File: config.mk
export PLATFORM = asap7
export DESIGN_NAME = muldiv_unit
export DESIGN_NICKNAME = d
export VERILOG_FILES = /design/src/rtl/muldiv_pkg.sv /design/src/rtl/md_iter_step.sv /design/src/rtl/muldiv_unit.sv
export SDC_FILE = /design/constraint.sdc
export NUM_CORES = 1
export LEC_CHECK = 0
export BUFFER_PORTS_ARGS = -buffer_cell BUFx2_ASAP7_75t_R
export CORE_MARGIN = 0.75
export CORE_UTILIZATION = 47
export CORNER = TC
export DETAILED_ROUTE_END_ITERATION = 16
export PLACE_DENSITY_LB_ADDON = 0.12
export SLEW_MARGIN = 15
export SYNTH_ARGS = -nofsm -noshare
export SYNTH_HDL_FRONTEND = slang
export SYNTH_HIERARCHICAL = 1
export SYNTH_MINIMUM_KEEP_SIZE = 0
export SYNTH_SLANG_ARGS = --single-unit
File: constraint.sdc
# times in ps, capacitances in fF
create_clock -name clock -period 510 [get_ports clock]
set_clock_uncertainty 10 [all_clocks]
set_input_delay 76.5 -clock clock [delete_from_list [all_inputs] [get_ports clock]]
set_output_delay 76.5 -clock clock [all_outputs]
set_load 10 [all_outputs]
File: src/rtl/muldiv_pkg.sv
// Shared types for the multiply/divide coprocessor. The decode stage also imports
// this package to map its aluop codes onto md_op_t.
package muldiv_pkg;

    localparam int DEFAULT_WIDTH = 32;

    typedef enum logic [2:0] {
        MD_MULT  = 3'd0,
        MD_MULTU = 3'd1,
        MD_DIV   = 3'd2,
        MD_DIVU  = 3'd3,
        MD_MTHI  = 3'd4,
        MD_MTLO  = 3'd5
    } md_op_t;

    typedef enum logic [1:0] {
        IDLE,
        RUN,
        FIX
    } md_state_t;

endpackage

File: src/rtl/md_iter_step.sv
// One radix-2 iteration: shift-add multiply (mode_i=0) or restoring divide (mode_i=1).
// {acc,q} is the running product, or the partial remainder and dividend/quotient.
module md_iter_step #(
    parameter int WIDTH = 32
) (
    input  logic             mode_i,
    input  logic [WIDTH-1:0] acc_i,
    input  logic [WIDTH-1:0] q_i,
    input  logic [WIDTH-1:0] b_i,
    output logic [WIDTH-1:0] acc_o,
    output logic [WIDTH-1:0] q_o
);

    logic [WIDTH:0] sum;
    logic [WIDTH:0] shifted;
    logic           ge;

    assign sum     = q_i[0] ? ({1'b0, acc_i} + {1'b0, b_i}) : {1'b0, acc_i};
    assign shifted = {acc_i, q_i[WIDTH-1]};
    assign ge      = (shifted >= {1'b0, b_i});

    always_comb begin
        if (mode_i) begin
            // The restored remainder is always below the divisor, so a WIDTH-bit subtract suffices.
            acc_o = ge ? (shifted[WIDTH-1:0] - b_i) : shifted[WIDTH-1:0];
            q_o   = {q_i[WIDTH-2:0], ge};
        end else begin
            acc_o = sum[WIDTH:1];
            q_o   = {sum[0], q_i[WIDTH-1:1]};
        end
    end

endmodule

File: src/rtl/muldiv_unit.sv
// Iterative multiply/divide unit owning HI/LO. Runs in the background and only
// stalls the pipeline when HI/LO is read while an operation is in flight.
module muldiv_unit
    import muldiv_pkg::*;
#(
    parameter int WIDTH = DEFAULT_WIDTH,
    parameter int CNT_W = $clog2(WIDTH) + 1
) (
    input  logic             clock,
    input  logic             reset,
    input  logic             op_valid,
    input  logic [2:0]       op,
    input  logic [WIDTH-1:0] rs_val,
    input  logic [WIDTH-1:0] rt_val,
    input  logic             flush,
    input  logic             rd_req,
    output logic             busy,
    output logic             stall,
    output logic             done,
    output logic [WIDTH-1:0] hi,
    output logic [WIDTH-1:0] lo
);

    md_state_t        state_q, state_d;
    logic [CNT_W-1:0] cnt_q, cnt_d;
    logic [WIDTH-1:0] acc_q, acc_d, q_q, q_d, b_q, b_d;
    logic [WIDTH-1:0] hi_q, hi_d, lo_q, lo_d;
    logic             div_q, div_d, neg_q, neg_d, rneg_q, rneg_d, dz_q, dz_d;
    logic             busy_q, done_q;

    logic [WIDTH-1:0] step_acc, step_q;
    logic             is_md_op, is_signed, is_div_op, a_neg, b_neg;
    logic [WIDTH-1:0] mag_a, mag_b;
    logic [2*WIDTH-1:0] prod_res;
    logic [WIDTH-1:0] quo_res, rem_res, res_hi, res_lo;

    md_iter_step #(.WIDTH(WIDTH)) u_step (
        .mode_i (div_q),
        .acc_i  (acc_q),
        .q_i    (q_q),
        .b_i    (b_q),
        .acc_o  (step_acc),
        .q_o    (step_q)
    );

    assign is_md_op  = op_valid && (op == MD_MULT || op == MD_MULTU || op == MD_DIV || op == MD_DIVU);
    assign is_signed = (op == MD_MULT) || (op == MD_DIV);
    assign is_div_op = (op == MD_DIV) || (op == MD_DIVU);
    assign a_neg     = is_signed && rs_val[WIDTH-1];
    assign b_neg     = is_signed && rt_val[WIDTH-1];
    assign mag_a     = a_neg ? -rs_val : rs_val;
    assign mag_b     = b_neg ? -rt_val : rt_val;

    // Sign correction; overflow (most-negative / -1) needs no special case.
    assign prod_res = neg_q ? -{acc_q, q_q} : {acc_q, q_q};
    assign quo_res  = neg_q ? -q_q : q_q;
    assign rem_res  = rneg_q ? -acc_q : acc_q;
    assign res_hi   = div_q ? rem_res : prod_res[2*WIDTH-1:WIDTH];
    assign res_lo   = div_q ? (dz_q ? '1 : quo_res) : prod_res[WIDTH-1:0];

    always_comb begin
        // NOTE: every always_comb output gets a default first so no path infers a latch.
        state_d = state_q;
        cnt_d   = cnt_q;
        acc_d   = acc_q;
        q_d     = q_q;
        b_d     = b_q;
        div_d   = div_q;
        neg_d   = neg_q;
        rneg_d  = rneg_q;
        dz_d    = dz_q;
        hi_d    = hi_q;
        lo_d    = lo_q;

        case (state_q)
            RUN: begin
                acc_d = step_acc;
                q_d   = step_q;
                cnt_d = cnt_q - CNT_W'(1);
                if (cnt_q == CNT_W'(1)) state_d = FIX;
            end
            FIX: begin
                hi_d    = res_hi;
                lo_d    = res_lo;
                state_d = IDLE;
            end
            default: ;
        endcase

        // Requests override RUN progress (abort) but never the FIX write above.
        if (flush) begin
            state_d = IDLE;
        end else if (is_md_op) begin
            state_d = RUN;
            cnt_d   = CNT_W'(WIDTH);
            acc_d   = '0;
            q_d     = is_div_op ? mag_a : mag_b;
            b_d     = is_div_op ? mag_b : mag_a;
            div_d   = is_div_op;
            neg_d   = a_neg ^ b_neg;
            rneg_d  = a_neg;
            dz_d    = is_div_op && (rt_val == '0);
        end else if (op_valid && op == MD_MTHI) begin
            state_d = IDLE;
            hi_d    = rs_val;
        end else if (op_valid && op == MD_MTLO) begin
            state_d = IDLE;
            lo_d    = rs_val;
        end
    end

    // NOTE: sequential state uses non-blocking assignments so every register samples pre-edge values.
    always_ff @(posedge clock or posedge reset) begin
        if (reset) begin
            state_q <= IDLE;
            cnt_q   <= '0;
            acc_q   <= '0;
            q_q     <= '0;
            b_q     <= '0;
            div_q   <= 1'b0;
            neg_q   <= 1'b0;
            rneg_q  <= 1'b0;
            dz_q    <= 1'b0;
            hi_q    <= '0;
            lo_q    <= '0;
            busy_q  <= 1'b0;
            done_q  <= 1'b0;
        end else begin
            state_q <= state_d;
            cnt_q   <= cnt_d;
            acc_q   <= acc_d;
            q_q     <= q_d;
            b_q     <= b_d;
            div_q   <= div_d;
            neg_q   <= neg_d;
            rneg_q  <= rneg_d;
            dz_q    <= dz_d;
            hi_q    <= hi_d;
            lo_q    <= lo_d;
            busy_q  <= (state_d != IDLE);
            done_q  <= (state_d == FIX);
        end
    end

    assign busy  = busy_q;
    assign done  = done_q;
    assign stall = rd_req && busy_q;
    assign hi    = hi_q;
    assign lo    = lo_q;

endmodule

==> summary by stage, run 1 <==
Run status
The flow ran to the end, and the final reports show no timing, DRC or antenna violations.

Floorplan
approximately 140 I/O pins were placed. The die covers between 700 and 800 µm². The core area is 646 µm².

The die outline height is between 20 and 30 µm. The row count is 94. The initial core utilization is ~47%. The overall die width is between 20 and 30 µm.

CTS
The clock passes through at most 2 buffers. TritonCTS built the clock tree. CTS placed an instance of BUFx8_ASAP7_75t_R at the clock tree root. The clock-pin transition on the worst setup and hold timing paths is 15 ps. The number of levels the H-tree was split into is 4. Clock latency on the worst-skew pair, taken at its later pin, is around 86 ps. Buffers added to address setup during post-CTS repair amount to 0. The sink count of the clock tree is around 170. The number of clock buffers inserted by TritonCTS is 17.

Synthesis
DFFASRHQNx1_ASAP7_75t_R takes more of the synthesized area than any other cell. The Yosys step of the flow raised 33 warnings. In this run the biggest area consumer among cell types represents between 20% and 30% of the synthesized area. In the post-synthesis netlist, the biggest area contributors are DFFASRHQNx1_ASAP7_75t_R, XNOR2x2_ASAP7_75t_R, AO21x1_ASAP7_75t_R. After synthesis, flip-flops and latches occupy ~22% of the total area. The cell count after synthesis came out at approximately 2500. The number of synthesized register bits is between 150 and 200. The per-instance average area after synthesis is around 0.12 µm². The post-synthesis async set-or-reset flop share is between 90% and 100%. Among all flip-flop cells after synthesis, the most frequent one is DFFASRHQNx1_ASAP7_75t_R.

After synthesis, the netlist uses 46 different library cells. The cell area after synthesis is between 300 and 400 µm².

Pwr
The largest voltage drop on the vdd net is 4450 µV. The design draws between 0.004 and 0.005 W. The part of the total power dissipated in combinational logic is between 70 and 80%.

Net switching is between 40% and 50% of the power. The power density relative to cell area is about 13000 mW/mm². Registers are responsible for about 16% of the overall power. The clock group share of total power is 11.0%. The power spent charging and discharging nets is between 0.0015 and 0.002 W. For this design the static power due to leakage is approximately 250 nW. The internal power of the cells totals 0.00225 W.

Hold path
In this run the worst hold path is classified as in2async.

Placed design
The number of cells in the design after placement is 3000. The number of I/O port buffers is between 100 and 150. At the end of routability-driven placement, the weighted congestion stood at 0.657. Summed over all nets, the half-perimeter wirelength after detailed placement is a little under 8000 µm.

Worst setup path
The worst register-to-register path begins at acc_q[1]$_DFF_PP0_. The reg-to-reg endpoint is acc_q[29]$_DFF_PP0_. By instance count, the cell type seen most on the critical path is OA211x2_ASAP7_75t_R. Data on the critical path arrives at its endpoint at 547 ps.

For the worst setup path, the data required time is 565 ps. The critical path class is reg2reg. The element type at the critical path end is a flip-flop.

The critical path goes through INVx1 -> FAx1 -> INVx1 -> MAJx2 -> OA211x2 -> OA211x2 -> OR3x1 -> AO21x1 -> AO21x1 -> XNOR2x2 -> AO211x2 -> OA211x2. Of all nets on the critical path, the largest fanout is 8. The delay of the slowest cell on the worst path is approximately 61 ps. The flop-to-flop setup slack is approximately 17 ps.

The slowest stage of the critical path is the DFFASRHQNx1_ASAP7_75t_R cell. The type of element launching the critical path is a flip-flop. The worst reg-to-reg path cell count is 12. The origin of the worst setup path is acc_q[1]$_DFF_PP0_.

GRT
The residual overflow from global routing is 0. The wire length of the first global-routing pass is about 14000 µm. The pin count of the biggest net entering global routing is 76.

The number of global-route vias before repair came to approximately 22000. The global routing usage summed across all routing layers is about 16%.

Timing
The minimum clock period after layout is between 400 and 500 ps. The number of hold violations in the final report is 0. The final critical path takes up between 90% and 100% of the cycle. Setup repair after global routing left no endpoint under its margin. Summed over all failing endpoints, the final setup total negative slack is 0 ps. Setup violations remaining at the end of the flow were counted as 0. At the pin with the least slew margin, the transition time is roughly 230 ps. Timing would allow up to a little over 2000 MHz. Final hold analysis gives a worst-case slack of roughly 9.1 ps. The number of pins exceeding their max-slew limit in the final report is 0. The worst slew margin relative to its limit is 26.9%.

Routing
The routed design has just under 10000 µm of wire. The detailed-route vias per instance is around 8.8. The routed layout has ~27000 vias.

After detailed routing, the number of remaining DRC violations is 0. The count of antenna-violating nets left after detailed routing is 0. For this run, the detailed router's first-pass iteration total came to 5.

The iteration-0 DRC count of the detailed router is 785. Dividing the detail-routed wire length by the instance count gives 3.25 µm.

Cells and area
At the end of the flow, the number of nets in the layout was between 2000 and 3000. The number of antenna diodes in the final layout is 0. The layout overhead on the synthesized area is 9.59%. The number of cells in the finished layout apart from fillers is 3033.

Cells with a size suffix above 1 make up about 41% of the layout.

Run
Across the run, the number of max-cap violations was 0.
## area by class of cell
type / instances / area, µm²
clock buffer: 22 / 6.17
inverter: 277 / 12.2
fill: 3516 / 312
sequential: 174 / 66.0
clock inverter: 10 / 0.933
timing repair buffer: 269 / 22.1
tie: 174 / 7.61
tap: 236 / 6.88
multi-input combinational: 1871 / 212
## cells in the final DEF (no fill, tap or decap), types with 119 or more instances in the layout
cell                     Yosys  routed
BUFx3_ASAP7_75t_R           11     120
TIEHIx1_ASAP7_75t_R          1     174
AND3x1_ASAP7_75t_R         119     119
AND2x2_ASAP7_75t_R         211     211
AO21x1_ASAP7_75t_R         311     311
DFFASRHQNx1_ASAP7_75t_R    174     174
OA21x2_ASAP7_75t_R         127     127
INVx1_ASAP7_75t_R          277     272
XNOR2x2_ASAP7_75t_R        183     183
BUFx2_ASAP7_75t_R          150     140
## how the worst max path moves through the flow
stage / end / slack, ps / cells after the start
after floorplan: q_q[0]$_DFF_PP0_ / 2 / 16
after global placement: acc_q[29]$_DFF_PP0_ / 33 / 13
after CTS: acc_q[29]$_DFF_PP0_ / 26 / 12
after detailed placement: acc_q[29]$_DFF_PP0_ / 28 / 12
after global routing: acc_q[31]$_DFF_PP0_ / 11 / 13
final: acc_q[29]$_DFF_PP0_ / 17 / 12
## worst max-delay path: cells and delay by family, from the launching register on
family	cells	cell delay, ps
AO/OA/AOI/OAI	6	185
XOR/XNOR	1	30
adder cells (fa/ha/maj)	2	79
flip-flops	1	61
AND/OR/NAND/NOR	1	50
buffers and inverters	2	54
## through the flow
step,util [%],setup WS [ps],cell area [µm²]
finish,51.7,17.5,333
global route,51.7,11.5,333
CTS,51.6,25.6,333
detailed placement,50.5,28.2,326
global placement,50.5,32.6,326
floorplan,-,2.03,312
## cell families after synthesis
logic type	Yosys count	synth area share, %
buffers and inverters	457	8.77
adders and majority gates	56	2.46
DFF	174	21.7
xor gates and xnor gates	249	13.2
and+or+nand+nor	757	23.4
other	1	0.0144
AOI/OAI and AO/OA	809	30.5
## power by group through the flow
stage	clock (W)	sequential [W]	combinational, W
after floorplan	0	0.000653	0.00254
after global placement	0	0.000660	0.00300
after detailed placement	0	0.000662	0.00302
after CTS	0.000459	0.000655	0.00302
after global routing	0.000472	0.000664	0.00315
final	0.000460	0.000658	0.00306
## cells in the mapped netlist, types with 6 or more instances
| cell type | number |
|---|---|
| AND3x1_ASAP7_75t_R | 119 |
| NAND2x1_ASAP7_75t_R | 96 |
| AND2x2_ASAP7_75t_R | 211 |
| NOR3x1_ASAP7_75t_R | 15 |
| OAI21x1_ASAP7_75t_R | 30 |
| OA31x2_ASAP7_75t_R | 9 |
| OAI22x1_ASAP7_75t_R | 8 |
| OA21x2_ASAP7_75t_R | 127 |
| AO32x1_ASAP7_75t_R | 15 |
| BUFx2_ASAP7_75t_R | 150 |
| OR2x2_ASAP7_75t_R | 38 |
| OA22x2_ASAP7_75t_R | 11 |
| AOI221x1_ASAP7_75t_R | 13 |
| AO21x1_ASAP7_75t_R | 311 |
| AOI21x1_ASAP7_75t_R | 41 |
| NAND3x1_ASAP7_75t_R | 9 |
| AO22x1_ASAP7_75t_R | 10 |
| XNOR2x1_ASAP7_75t_R | 11 |
| AND5x1_ASAP7_75t_R | 23 |
| OA222x2_ASAP7_75t_R | 6 |
| BUFx3_ASAP7_75t_R | 11 |
| DFFASRHQNx1_ASAP7_75t_R | 174 |
| AO31x2_ASAP7_75t_R | 19 |
| OA211x2_ASAP7_75t_R | 117 |
| INVx1_ASAP7_75t_R | 277 |
| XNOR2x2_ASAP7_75t_R | 183 |
| NOR2x1_ASAP7_75t_R | 40 |
| MAJx2_ASAP7_75t_R | 54 |
| XOR2x2_ASAP7_75t_R | 55 |
| AOI22x1_ASAP7_75t_R | 6 |
| OR4x1_ASAP7_75t_R | 23 |
| AND4x1_ASAP7_75t_R | 89 |
| AO221x1_ASAP7_75t_R | 56 |
| OR5x1_ASAP7_75t_R | 9 |
| AO211x2_ASAP7_75t_R | 10 |
| BUFx6f_ASAP7_75t_R | 16 |
| AOI211x1_ASAP7_75t_R | 17 |
| OR3x1_ASAP7_75t_R | 79 |
## sequential cells by signal (all words and copies together) (netlist names)
register / flops
acc_q: 32
b_q: 32
busy: 1
cnt_q: 6
div_q: 1
done: 1
dz_q: 1
hi: 32
lo: 32
neg_q: 1
q_q: 32
rneg_q: 1
state_q: 2
## timing repair
item	CTS	global route
hold buffers	0	1
resized for setup	0	0
hold endpoints to repair	0	2
## layer usage
metal  part of all wire (%)  track usage, %  routed length, µm  up-vias
M7                        0               0                  0        -
M6                    0.081               0                  8        0
M5                      2.0            2.61                193        8
M4                       15            6.23               1500      181
M3                       46            29.9               4510     2350
M2                       37            39.1               3660    14900
M1                        -               -                  -     9243
Note: power is estimated with default switching activity, not from simulation.
==> inputs of run 2 (changes only) <==
RECOVER_POWER = 100   (was default)
==> summary by stage, run 2 (same netlist as run 1, synthesis figures left out) <==
Placed design
The wire-length estimate of the detail-placed layout is approximately 8000 µm. Routability-driven placement finished with a final weighted congestion of about 0.66. The number of I/O port buffers is between 100 and 150. OpenSTA, run right after detailed placement, puts the worst setup slack at 28.2 ps.

The area of placed instances is 326 µm².

Cells and area
Leaving out fill and tap cells, the most frequent cells in the layout are AO21x1_ASAP7_75t_R, INVx1_ASAP7_75t_R, AND2x2_ASAP7_75t_R, XNOR2x2_ASAP7_75t_R. For this run, the share of the core covered by cells in the final layout is between 50 and 60%. 0 antenna diodes ended up in the layout.

The most common library cell in the layout ignoring fill and taps is AO21x1_ASAP7_75t_R. The area taken by flip-flops and latches is 66.0 µm². The fraction of final layout cells with drive strength greater than 1 is 41.2%. The filler cells instantiated in the layout total ~3500.

The number of nets in the layout is between 2000 and 3000. The layout overhead on the synthesized area is 9.41%. The final design instance area without fill is ~330 µm². Summing all multi-input logic gate instances after layout gives between 200 and 250 µm².

CTS
The clock-pin transition on the worst setup and hold timing paths is 15 ps. The number of levels the H-tree was split into is 4. The number of clock buffers added by TritonCTS is 17. The clock tree from TritonCTS is built. No sink is reached through more buffers than the 2 on the longest clock path. The post-CTS setup repair buffer count is 0. The sink count of the clock tree is approximately 170. Clock latency on the worst-skew pair, taken at its later pin, is about 86 ps. The CTS root buffer is BUFx8_ASAP7_75t_R.

Worst setup path
Counting cells, the worst reg-to-reg path comes to 12. The cell with the largest stage delay on the worst path is DFFASRHQNx1_ASAP7_75t_R. The type of element launching the critical path is a flip-flop. The critical path class is reg2reg. The flop-to-flop setup slack is between 15 and 20 ps. The critical path goes through INVx1 -> FAx1 -> INVx1 -> MAJx2 -> OA211x2 -> OA211x2 -> OR3x1 -> AO21x1 -> AO21x1 -> XNOR2x2 -> AO211x2 -> OA211x2. The worst register-to-register path ends at acc_q[29]$_DFF_PP0_. For this run, the slowest stage of the critical path takes 60 ps. The required time reported for the critical path endpoint is approximately 560 ps. STA classifies the critical path endpoint as a flip-flop.

The data arrival time of the worst path is about 540 ps. The origin of the worst setup path is acc_q[1]$_DFF_PP0_. In this run the worst path has a maximum fanout of 8. The worst reg2reg path startpoint is acc_q[1]$_DFF_PP0_. The cell that appears most often on the critical path is OA211x2_ASAP7_75t_R.

Routing
For this block, the initial DRC count from the detailed router was roughly 800. The routed design has just under 10000 µm of wire. The routed length per instance is approximately 3.3 µm. The count of antenna-violating nets left after detailed routing is 0. The remaining routing DRC violations is 0. The first-pass iteration count of the detailed router is 4.

The routed layout has roughly 27000 vias. The detailed-route vias per instance is about 9.

Hold path
The worst hold path class is in2reg. The hold path startpoint is rs_val[23]. The terminating pin of the worst hold path is lo[23]$_DFF_PP0_.

The worst hold path cell count is 2.

Timing
In the final timing run, aggregate negative setup slack is 0 ps. Setup violations remaining at the end of the flow were counted as 0. The minimum clock period after layout is slightly below 500 ps.

Setup repair after global routing left no endpoint under its margin. The number of pins exceeding their max-slew limit in the final report came to 76. At the pin with the least slew margin, the transition time is between 700 and 800 ps. For this run, the top clock speed supported by timing is 2040 MHz. Across all setup checks in the final design, the least slack found is roughly 20 ps. The number of hold violations in the final report was 0.

Headroom to the max-slew limit came out at -133%. The final worst-path cycle share is a little over nine tenths.

GRT
The residual overflow from global routing is 0. The global routing usage summed across all routing layers is about 16%. The number of global-route vias before repair is between 20000 and 25000. Entering global routing, the biggest net connects between 70 and 80 pins. The first global-routing pass estimated around 14000 µm of wire.

Floorplan
The core area is around 650 µm². The row count is 94. The initial utilization of the core area, before any placement, comes to 47.1%. The overall die width is approximately 27 µm.

The floorplan die area is just over 700 µm². From bottom edge to top edge, the die measures roughly 27 µm. The number of placed I/O pins is 139.

Pwr
The largest voltage drop on the vdd net is ~4500 µV. The leakage power is 245 nW. Overall power consumption after layout is estimated at approximately 0.0042 W. Dividing total power by cell area gives a power density of 12500 mW/mm².

Run
The tool flagged a number of max-cap violations equal to 1.

Run status
The final reports fail on max-capacitance violations, max-slew violations. The run finished, with violations left.
[run 2: how the worst max path moves through the flow]
stage | endpoint | cells after the start | slack (ps)
final | acc_q[29]$_DFF_PP0_ | 12 | 20
after global routing | acc_q[31]$_DFF_PP0_ | 13 | 6
after CTS | acc_q[29]$_DFF_PP0_ | 12 | 26
after detailed placement | acc_q[29]$_DFF_PP0_ | 12 | 28
after global placement | acc_q[29]$_DFF_PP0_ | 13 | 33
after floorplan | q_q[0]$_DFF_PP0_ | 16 | 2
[run 2: area by class of cell]
class	count	area share [%]
multi-input cells	1871	63.5
flip-flops and latches	174	19.8
repair buffers	269	6.55
inverters	277	3.65
tie cells	174	2.29
well taps	236	2.07
clock buffers	22	1.85
clock inverters	10	0.280
[run 2: stage by stage]
stage,hold WS (ps),instances
finish,12.5,3033
global route,6.78,3033
CTS,2.49,3032
detailed placement,54.8,3000
global placement,54.8,3000
floorplan,46.0,2676
[run 2: worst max-delay path, delay by kind of cell, from the launching register on]
kind / cells / cell delay, ps
AOI/OAI and AO/OA: 6 / 185
adders and majority gates: 2 / 79
DFF: 1 / 60
buffers and inverters: 2 / 53
and+or+nand+nor: 1 / 49
xor gates and xnor gates: 1 / 30
[run 2: report_power, final]
part | switching [W] | internal, W | total [W]
clock network | 0.000194 | 0.000265 | 0.000459
logic | 0.00162 | 0.00143 | 0.00306
registers | 0.000108 | 0.000551 | 0.000658
total | 0.00193 | 0.00225 | 0.00418
[run 2: repair_timing]
item | CTS | global route
hold buffers | 0 | 1
endpoints found under the hold margin | 0 | 2
gates resized for setup | 0 | 0
[run 2: metal layers]
metal | vias to the layer above | wire, µm | global-route usage, %
M7 | - | 0 | 0
M6 | 0 | 4 | 0
M5 | 2 | 186 | 2.61
M4 | 177 | 1500 | 6.23
M3 | 2343 | 4530 | 29.9
M2 | 15000 | 3660 | 39.1
M1 | 9243 | - | -
==> inputs of run 3 (changes only) <==
CORE_MARGIN = default   (was 0.75)
CORE_UTILIZATION = 48   (was 47)
==> summary by stage, run 3 (same netlist as run 1, synthesis figures left out) <==
Cells and area
The utilization of the core after routing is between 50% and 60%. Relative to the synthesized area, the layout overhead comes to 9.67%. The most common library cell in the layout ignoring fill and taps is AO21x1_ASAP7_75t_R. After the last flow step, the layout net total stands at 2863. The number of antenna cells inserted is 0. Cells with a size suffix above 1 make up approximately two fifths of the layout. The top cell types in the final layout, fill and taps aside, are AO21x1_ASAP7_75t_R, INVx1_ASAP7_75t_R, AND2x2_ASAP7_75t_R, XNOR2x2_ASAP7_75t_R.

Placed design
Detailed placement ended at an HPWL of 7750 µm. At the end of routability-driven placement, the weighted congestion stood at 0.676. Timing analysis after detailed placement gives a worst setup slack of 22.8 ps.

The number of I/O port buffers is between 100 and 150.

GRT
The residual overflow from global routing is 0. The first global-routing pass estimated about 14000 µm of wire. For this run, global-route usage on M4 was measured as under 10%. Across every metal layer, demand over resource in global routing totals between 10% and 20%. The M2 layer usage reported by global route is 38.4%.

The global routing M3 resource utilization is 29.2%. Entering global routing, the biggest net connects 78 pins. The number of global-route vias before repair was approximately 22000.

The global routing stage identified its most utilized layer as M2.

Routing
The overall via count from detail_route is roughly 27000. The total wire length is approximately 10000 µm. The remaining routing DRC violations is 0. The count of nets left with antenna violations once routing finished came out at 0. The iteration-0 DRC count of the detailed router is roughly 1000.

Dividing the detail-routed wire length by the instance count gives 3.24 µm. The detailed-route vias per instance is 8.76. The first detailed-routing pass ran for 4 iterations.

Run status
The run finished, with violations left. The final reports fail on max-capacitance violations, max-slew violations.

CTS
CTS built an H-tree with a depth of 4. Counting along the longest clock path gives a buffer depth of 2. The post-CTS setup repair buffer count is 0. CTS placed an instance of BUFx8_ASAP7_75t_R at the clock tree root.

The number of clock buffers inserted by TritonCTS is 17. The clock net in this run drives a total of approximately 170 sinks. The clock latency at the later pin of the worst-skew pair is between 90 and 100 ps. The clock-pin transition on the worst setup and hold timing paths is ~16 ps. The clock tree from TritonCTS is built.

Timing
The number of hold violations in the final report is 0. The final worst-path cycle share is 99.2%. The minimum clock period after layout is 506 ps. For the final routed database, the setup TNS stands at 0 ps.

The final worst slack is approximately 4.2 ps. Setup repair after global routing left no endpoint under its margin. The worst slew margin relative to its limit is -119%. The number of pins exceeding their max-slew limit in the final report was 78.

For the pin with the worst max-slew slack, the measured transition is between 700 and 800 ps. The maximum clock frequency is 1980 MHz. The final setup violation count is 0.

Hold path
In this run the worst hold path is classified as in2reg.

Worst setup path
Data on the critical path is required at its endpoint by ~560 ps. The worst setup path is launched from a flip-flop. The maximum fanout along the worst path is 17.

For the worst setup path, the data arrival time is roughly 560 ps. The cell with the largest stage delay on the worst path is DFFASRHQNx1_ASAP7_75t_R. The critical path class is reg2reg. The critical path goes through INVx1 -> XNOR2x2 -> AND4x1 -> AND5x1 -> AO221x1 -> AOI221x1 -> AND2x4 -> BUFx6f -> OA211x2 -> AOI221x1 -> OA211x2. STA classifies the critical path endpoint as a flip-flop. The delay of the slowest cell on the worst path is around 71 ps. The cell family contributing the most delay on the critical path is compound AO/OA/AOI/OAI gates. The buffers plus inverters on the worst setup path is 2.

Pwr
Total power for the finished layout comes to approximately 0.0042 W. The leakage power is 245 nW. In this run the power density over the cells is roughly 13000 mW/mm². The largest voltage drop on the vdd net is ~4200 µV.

Floorplan
The number of placed I/O pins is ~140. The overall die width is about 27 µm. The floorplan has about 90 rows. The die outline height is between 20 and 30 µm.

The core area is between 600 and 700 µm². The floorplan step defined a die boundary enclosing between 700 and 800 µm². Once the floorplan was initialized, standard cells occupied approximately half of the core.

Run
The number of max-cap violations is 1.
[run 3: cell types whose count changed in the layout (fill, tap and decap cells not counted), sizes merged]
| cell | previous run | this run |
|---|---|---|
| BUF | 291 | 297 |
| CKINVDC | 0 | 2 |
| INV | 287 | 284 |
[run 3: layout make-up]
type,count,area (µm²)
Fill cell,3429,290
Multi-Input combinational cell,1871,211
Sequential cell,174,66.0
Timing Repair Buffer,274,22.2
Inverter,277,12.2
Tie cell,174,7.61
Tap cell,231,6.74
Clock buffer,23,6.31
Clock inverter,9,1.28
[run 3: per-stage QoR]
step | area [µm²] | cells | hold slack [ps]
3_3_place_gp | 326 | 2998 | 49.1
2_1_floorplan | 312 | 2676 | 46.0
5_1_grt | 334 | 3033 | 0.815
6_report | 334 | 3033 | 4.47
3_5_place_dp | 326 | 2998 | 50.9
4_1_cts | 334 | 3030 | 6.59
[run 3: metal layers]
metal | up-vias | wire length (µm)
M7 | - | 0
M6 | 0 | 3
M5 | 2 | 217
M4 | 191 | 1580
M3 | 2339 | 4470
M2 | 14800 | 3570
M1 | 9253 | -
[run 3: final timing paths]
| path | from | endpoint | slack [ps] | depth (start not counted) |
|---|---|---|---|---|
| worst max-delay path | b_q[27]$_DFFE_PP0P_ | acc_q[8]$_DFF_PP0_ | 4 | 11 |
| max in group asynchronous | reset | acc_q[18]$_DFF_PP0_ | 37 | 4 |
| worst min register to register | b_q[25]$_DFFE_PP0P_ | b_q[25]$_DFFE_PP0P_ | 51 | 1 |
| min in group asynchronous | reset | lo[6]$_DFF_PP0_ | 166 | 3 |
| worst max register to register | b_q[27]$_DFFE_PP0P_ | acc_q[8]$_DFF_PP0_ | 4 | 11 |
| worst min-delay path | rs_val[20] | hi[20]$_DFF_PP0_ | 4 | 2 |
[run 3: timing repair]
| action | CTS | global route |
|---|---|---|
| gates resized for setup | 0 | 1 |
| endpoints found under the hold margin | 0 | 4 |
| hold buffers | 0 | 3 |
| endpoints found under the setup margin | 0 | 1 |
[run 3: power by group]
group          switching (W)  internal, W  total (W)
Combinational        0.00162      0.00144    0.00307
Clock               0.000191     0.000270   0.000462
Sequential          0.000107     0.000550   0.000657
Total                0.00192      0.00226    0.00418
